==> config.mk <==
export PLATFORM = ihp-sg13g2
export DESIGN_NAME = fir_coef_mac
export DESIGN_NICKNAME = d
export VERILOG_FILES = /design/src/rtl/fir_coef_mac.sv
export SDC_FILE = /design/constraint.sdc
export NUM_CORES = 2
export LEC_CHECK = 0
export BUFFER_PORTS_ARGS = -buffer_cell sg13g2_buf_4
export CAP_MARGIN = 10
export CORE_MARGIN = 17
export CORE_UTILIZATION = 30
export CTS_CLUSTER_SIZE = 7
export DETAILED_ROUTE_END_ITERATION = 10
export PLACE_DENSITY = 0.55
export SETUP_SLACK_MARGIN = 0.02
export SLEW_MARGIN = 20
export SYNTH_ARGS = -nofsm -noshare
export SYNTH_HDL_FRONTEND = slang
export SYNTH_SLANG_ARGS = --single-unit
export TNS_END_PERCENT = 100
==> constraint.sdc <==
create_clock -name clock -period 8 [get_ports clock]
set_input_delay 0.8 -clock clock [delete_from_list [all_inputs] [get_ports clock]]
set_output_delay 0.8 -clock clock [all_outputs]
set_load 0.01 [all_outputs]
==> src/rtl/fir_coef_mac.sv <==
// Serial FIR engine: one coefficient fetch per tap from a registered ROM, 40-bit MAC,
// Q1.15 scaling with saturation. Define FIR_ROUND_EN for round-half-up instead of floor.
module fir_coef_mac #(
   parameter int TAPS   = 60,
   parameter int ADDR_W = 7,
   parameter int DATA_W = 16,
   parameter int ACC_W  = 40
) (
   input  logic                     clock,
   input  logic                     reset_n,
   input  logic                     in_valid,
   output logic                     in_ready,
   input  logic signed [DATA_W-1:0] in_data,
   output logic [ADDR_W-1:0]        coef_addr,
   input  logic signed [DATA_W-1:0] coef_q,
   output logic                     out_valid,
   output logic signed [DATA_W-1:0] out_data
);

   // state   | meaning
   // S_IDLE  | waiting for a sample, in_ready high
   // S_RUN   | issuing coef_addr 0..TAPS-1, one per cycle
   // S_DRAIN | absorbing the last ROM return
   // S_OUT   | out_valid strobe, write pointer advances
   typedef enum logic [1:0] {S_IDLE, S_RUN, S_DRAIN, S_OUT} state_t;

   localparam int PROD_W = 2 * DATA_W;
   localparam logic signed [ACC_W-1:0] SAT_MAX = (ACC_W'(1) << (DATA_W - 1)) - ACC_W'(1);
   localparam logic signed [ACC_W-1:0] SAT_MIN = -(ACC_W'(1) << (DATA_W - 1));
`ifdef FIR_ROUND_EN
   localparam logic signed [ACC_W-1:0] RND = ACC_W'(1) << (DATA_W - 2);
`else
   localparam logic signed [ACC_W-1:0] RND = '0;
`endif

   state_t                     state, state_nxt;
   logic [5:0]                 wp;
   logic [5:0]                 rd_idx;
   logic signed [DATA_W-1:0]   hist [64];
   logic signed [DATA_W-1:0]   hist_rd;
   logic                       mac_en;
   logic                       last_tap;
   logic signed [ACC_W-1:0]    acc;
   logic signed [ACC_W-1:0]    acc_sum;
   logic signed [ACC_W-1:0]    acc_shift;
   logic signed [PROD_W-1:0]   prod;
   logic signed [DATA_W-1:0]   sat_val;

   assign last_tap  = (coef_addr == ADDR_W'(TAPS - 1));
   assign rd_idx    = wp - 6'(coef_addr);
   assign in_ready  = (state == S_IDLE);
   assign out_valid = (state == S_OUT);

   always_comb begin
      state_nxt = state;
      case (state)
         S_IDLE:  if (in_valid) state_nxt = S_RUN;
         S_RUN:   if (last_tap) state_nxt = S_DRAIN;
         S_DRAIN: state_nxt = S_OUT;
         S_OUT:   state_nxt = S_IDLE;
         default: state_nxt = S_IDLE;
      endcase
   end

   always_ff @(posedge clock or negedge reset_n) begin
      if (!reset_n) state <= S_IDLE;
      else          state <= state_nxt;
   end

   // hist_rd and mac_en lag the address by one cycle so they line up with coef_q
   always_comb begin
      prod      = coef_q * hist_rd;
      acc_sum   = acc + $signed({{(ACC_W - PROD_W){prod[PROD_W-1]}}, prod});
      acc_shift = (acc_sum + RND) >>> (DATA_W - 1);
      sat_val   = acc_shift[DATA_W-1:0];
      if (acc_shift > SAT_MAX)      sat_val = SAT_MAX[DATA_W-1:0];
      else if (acc_shift < SAT_MIN) sat_val = SAT_MIN[DATA_W-1:0];
   end

   always_ff @(posedge clock or negedge reset_n) begin
      if (!reset_n) begin
         wp        <= '0;
         acc       <= '0;
         coef_addr <= '0;
         hist_rd   <= '0;
         mac_en    <= 1'b0;
         out_data  <= '0;
         for (int i = 0; i < 64; i++) hist[i] <= '0;
      end else begin
         mac_en <= (state == S_RUN);
         if (state == S_RUN) hist_rd <= hist[rd_idx];
         if (mac_en) acc <= acc_sum;
         case (state)
            S_IDLE: begin
               if (in_valid) begin
                  hist[wp]  <= in_data;
                  acc       <= '0;
                  coef_addr <= '0;
               end
            end
            S_RUN:   if (!last_tap) coef_addr <= coef_addr + ADDR_W'(1);
            S_DRAIN: out_data <= sat_val;
            S_OUT:   wp <= wp + 6'd1;
            default: ;
         endcase
      end
   end

endmodule

Yosys cells after proc, flatten, opt, wreduce, memory -nomap -nowiden
Cells that the tools add are included.
{"block": "word_totals", "reg_bits": 1112, "input_bits": 35, "out_inout_bits": 25, "wordCells": 113}
{"block": "op_classes", "addsub": 4, "multipliers": 1, "magnitude_cmp": 5, "n_eq_ne": 7, "muxes": 17, "bitwise_logic": 2, "n_reduce_logical": 6}
{"op": "$bwmux 1024", "count": 1}
{"op": "$mux 40", "count": 3}
{"op": "$bmux 16 s6", "count": 1}
{"op": "$demux 16 s6", "count": 1}
{"op": "$mux 16", "count": 5}
{"op": "$add 40x32->40", "count": 1}
{"op": "$mul 16x16->32", "count": 1}
{"op": "$gt 25x16->1 const B", "count": 1}
{"op": "$lt 25x16->1 const B", "count": 1}
{"op": "$ge 7x7->1 const B", "count": 2}
{"op": "$mux 7", "count": 2}
{"op": "$not 6->7", "count": 2}
{"op": "$pmux 7 s2", "count": 1}
{"op": "$pmux 2 s4", "count": 1}
{"op": "$add 7x1->7 const B", "count": 1}
{"op": "$eq 7x6->1 const B", "count": 1}
{"op": "$lt 7x1->1 const B", "count": 1}
{"op": "$add 6x1->6 const B", "count": 1}
{"op": "$ne 2x2->1 const B", "count": 3}
{"op": "$sub 6x6->6", "count": 1}
{"op": "$eq 2x2->1 const B", "count": 2}
{"op": "$mux 2", "count": 2}
{"op": "$reduce_and 2->1", "count": 2}
{"op": "$reduce_and 3->1", "count": 1}
{"op": "4 further kinds", "count": 4}

Logic depth before layout (Yosys ltp)
{"block": "depth", "ltp_word": 6, "depth_mapped": 42, "mapped_depth_nobuf": 26}

Worst setup path after synthesis
Ideal clock, no wire load.
{"block": "synth_timing", "path_kind": "input to register", "start": "input port coef_q[6]", "end": "register out_data[14]", "arrival_ns": 4.880, "required_time_ns": 7.874, "path_slack_ns": 2.994, "path_stages": 39, "n_path_buf": 13, "cell_sequence": "buf_2 buf_8 nand2_1 and2_1 o21ai_1 buf_2 a21oi_1 or4_1 buf_1 a21o_1 buf_1 nand2_1 xor2_1 mux2_1 buf_2 and2_1 a221oi_1 nand3_1 [... 3 more ...] and4_1 buf_2 a221oi_1 a21o_1 nand3_1 a221oi_1 o21ai_1 buf_4 o21ai_1 buf_4 a22oi_1 xor2_1 or3_1 nor4_2 buf_8 buf_16 o21ai_1 a22oi_1"}
{"block": "synth_between", "elab_chain_len": 5, "elab_cells_between_ends": 6}
{"item": "from (decl)", "line": "15", "source": "input logic signed [DATA_W-1:0] coef_q,"}
{"item": "$mul 16x16->32 *", "line": "72", "source": "prod = coef_q * hist_rd;"}
{"item": "$add 40x32->40 *", "line": "73", "source": "acc_sum = acc + $signed({{(ACC_W - PROD_W){prod[PROD_W-1]}}, prod});"}
{"item": "$lt 25x16->1", "line": "77", "source": "else if (acc_shift < SAT_MIN) sat_val = SAT_MIN[DATA_W-1:0];"}
{"item": "$mux 16", "line": "77"}
{"item": "$mux 16 *", "line": "76", "source": "if (acc_shift > SAT_MAX) sat_val = SAT_MAX[DATA_W-1:0];"}
{"item": "to (signal assigned)", "line": "102", "source": "S_DRAIN: out_data <= sat_val;"}
{"item": "to (decl)", "line": "17", "source": "output logic signed [DATA_W-1:0] out_data"}
Every way passes the cells marked *; elsewhere a longest branch is shown, timed or not.
A chain may end at the register's enable or synchronous reset.

Final worst setup path
{"block": "layout_timing", "start": "input port coef_q[1]", "end": "register out_data[6]"}
The elaborated chain is that of the path after synthesis.

==> flow_metrics.env <==
export IMPL_slew_violations=0
export IMPL_ir_drop_mv=4.38
export IMPL_rr_worst_depth=30
export IMPL_setup_viol=0
export IMPL_grt_max_degree=17
export IMPL_timing_critical_path_required_ns=8.30
export IMPL_insertion_delay_ns=0.44
export IMPL_rsz0062_at_grt="false"
export IMPL_grt_pass1_vias=51098
export IMPL_wl_metal3_mm=130
export IMPL_cp_max_fo=8
export IMPL_fanout_violations=1
export IMPL_routed_wl_metal4_mm=4.84
export IMPL_synthMuxAreaShare_pct=25.4
export IMPL_syn_inst=6563
export IMPL_synth_comb_area_leader="multiplexers"
export IMPL_area_growth_pct=6.44
export IMPL_dieWidth_um=684
export IMPL_cp_top_family="compound AO/OA/AOI/OAI gates"
export IMPL_diodes=0
export IMPL_worst_pin_slew_ns=1.15
export IMPL_cts_sinks=1112
export IMPL_leakagePower_nw=18700
export IMPL_numCtsBuffers=208
export IMPL_hold_violations=0
export IMPL_skew_ns=0.0295
export IMPL_relSlewSlack_pct=54.0
export IMPL_grt_pass1_wl_mm=401
export IMPL_cp_start_kind="input port"
export IMPL_metal2Wirelength_mm=137
export IMPL_cts_root_buf="buf_16"
export IMPL_rr_startpoint="hist_rd[0]$_DFFE_PN0P_"
export IMPL_via_count=48738
export IMPL_grt_total_usage_pct=7.25
export IMPL_yosys_warnings=1
export IMPL_cts_tree="done"
export IMPL_clock_path_buffers=4
export IMPL_preCtsSetupSlack_ns=1.32
export IMPL_first_pass_iters=5
export IMPL_synth_xor_area_share_pct=7.65
export IMPL_fin_crit_sh_pct=78.4
export IMPL_crit_path_max_incr_delay_ns=0.59
export IMPL_syn_avg_cell_area_sq_um=19.3
export IMPL_drv_cap=0
export IMPL_syn_nets=6598
export IMPL_viasPerCell=7.17
export IMPL_gp_congestion=0.457
export IMPL_synth_compound_area_share_pct=7.01
export IMPL_critical_path_startpoint="coef_q[1]"
export IMPL_ys_seq_elements=1112
export IMPL_cp_arrival_ns=6.57
export IMPL_endpoint="out_data[6]$_DFFE_PN0P_"
export IMPL_critical_path_class="in -> reg"
export IMPL_cts_setup_buffers=0
export IMPL_post_cts_resized=0
export IMPL_ys_seq_area_share_pct=43.0
export IMPL_end_kind="flop"
export IMPL_drive_gt1_share_pct=4.24
export IMPL_fin_setup_tns_ns=0
export IMPL_fmax_mhz=159
export IMPL_r2r_setup_slack_ns=1.82
export IMPL_cp_depth=30
export IMPL_worst_path_buf_inv=4
export IMPL_grt_overflow_total=0
export IMPL_ctsHoldBuffers=0
export IMPL_worst_slack_ns=1.73
export IMPL_die_h_um=684
export IMPL_placed_cells=6588
export IMPL_htreeDepth=5
export IMPL_outcome="finished with violations"
export IMPL_drcViolationCount=0
export IMPL_synth_cell_type_count=37
export IMPL_r2r_end="out_data[6]$_DFFE_PN0P_"
export IMPL_holdCritPathClass="reg -> reg"
export IMPL_synth_area_sq_um=127000
export IMPL_rows=171
export IMPL_violations="fanout limit"
export IMPL_drtAntennaViolNets=0
export IMPL_routedWlPerCell_um=39.9
export IMPL_yosys_area_share_simple_pct=9.98
export IMPL_antenna_found_initial=1
export IMPL_power_density_nw_per_um2=106
export IMPL_fin_crit_ns=6.27
export IMPL_totalWireLength_mm=272
export IMPL_core_sq_um=420000
export IMPL_instances_no_fill=6798
export IMPL_clk_pin_slew_ns=0.02
export IMPL_ios=60
export IMPL_crit_slowest_cell="a221oi_1"
export IMPL_post_dp_hpwl_mm=207
export IMPL_nets=6833
export IMPL_holdPathStages=2
export IMPL_yosys_most_used_dff="dfrbpq_1"
export IMPL_initial_utilization_pct=30.2
export IMPL_portBuffers=59
export IMPL_drtIter0Drc=2536
export IMPL_die_area_sq_um=468000
export IMPL_nWellTaps=0
==> metal layers <==
layer,GRT usage (%),up-vias,part of all wire [%]
Metal1,-,24459,-
Metal2,16.5,23533,50
Metal3,12.7,736,48
Metal4,0.111,10,1.8
Metal5,0,-,0.018
==> cell usage in the layout (no fill, tap or decap), types with 111 or more instances in the layout <==
cell         n
dfrbpq_1  1112
mux2_1    1071
buf_1      833
nand2_1    528
xnor2_1    493
o21ai_1    386
nor2_1     337
mux4_1     336
a21oi_1    246
buf_16     209
xor2_1     175
a22oi_1    111
==> kinds of logic after synthesis <==
kind of cell | after synthesis
buf+inv | 976
xor+xnor | 668
simple gates | 1512
mux | 1407
flops | 1112
compound gates | 888
==> worst register-to-register path: cells and delay by family (launching register included) <==
family                    cells  stage delay [ns]
AOI/OAI and AO/OA            11             2.45
and+or+nand+nor              10             1.73
buffers and inverters         4             0.75
xor gates and xnor gates      4             0.73
DFF                           1             0.24
muxes                         1             0.13
==> registers in the layout, summed over array words and instances, names as in the netlist <==
name,flops
coef_addr,7
acc,40
out_data,16
wp,6
state,2
hist,1024
mac_en,1
hist_rd,16
==> worst min path at each step <==
stage,from,endpoint,slack (ns)
CTS,out_data[5]$_DFFE_PN0P_,out_data[5]$_DFFE_PN0P_,0.30
finish,out_data[5]$_DFFE_PN0P_,out_data[5]$_DFFE_PN0P_,0.30
global placement,out_data[1]$_DFFE_PN0P_,out_data[1]$_DFFE_PN0P_,0.30
global route,out_data[2]$_DFFE_PN0P_,out_data[2]$_DFFE_PN0P_,0.32
floorplan,out_data[15]$_DFFE_PN0P_,out_data[15]$_DFFE_PN0P_,0.29
detailed placement,out_data[5]$_DFFE_PN0P_,out_data[5]$_DFFE_PN0P_,0.29
==> through the flow <==
stage	hold WS, ns	area (sq um)	utilization (%)	total power, mW
floorplan	0.288	127000	-	8.40
global placement	0.303	125000	29.9	8.69
detailed placement	0.293	125000	29.9	8.69
CTS	0.301	135000	32.1	14.3
global route	0.316	135000	32.1	14.6
finish	0.299	135000	32.1	14.3
==> layout make-up <==
cell class                      instances  area, sq um
Clock buffer                          209         9480
Clock inverter                          1         5.44
Fill cell                           26287       285000
Inverter                              108          590
Multi-Input combinational cell       4475        63500
Sequential cell                      1112        54500
Timing Repair Buffer                  893         6910
==> report_power, final <==
| part | total [mW] | switching, mW | internal (mW) |
|---|---|---|---|
| Clock | 5.67 | 1.85 | 3.80 |
| Combinational | 0.985 | 0.624 | 0.361 |
| Sequential | 7.66 | 0.0522 | 7.61 |
==> synth_stat cells, types with 49 or more instances <==
cell type	number	share of area, %
dfrbpq_1	1112	43
mux2_1	1071	15
buf_1	663	3.8
nand2_1	528	3.0
xnor2_1	493	5.6
o21ai_1	386	2.8
nor2_1	337	1.9
mux4_1	336	10
a21oi_1	246	1.8
xor2_1	175	2.0
a22oi_1	111	0.95
inv_1	107	0.46
nand3_1	99	0.71
nand2b_1	96	0.69
a21o_1	87	0.87
buf_2	82	0.59
nor2b_1	82	0.59
and2_1	79	0.57
nand4_1	72	0.62
or2_1	69	0.49
buf_8	61	1.1
a221oi_1	54	0.62
buf_4	51	0.58
nor3_1	49	0.35
(Power assumes the default switching activity.)
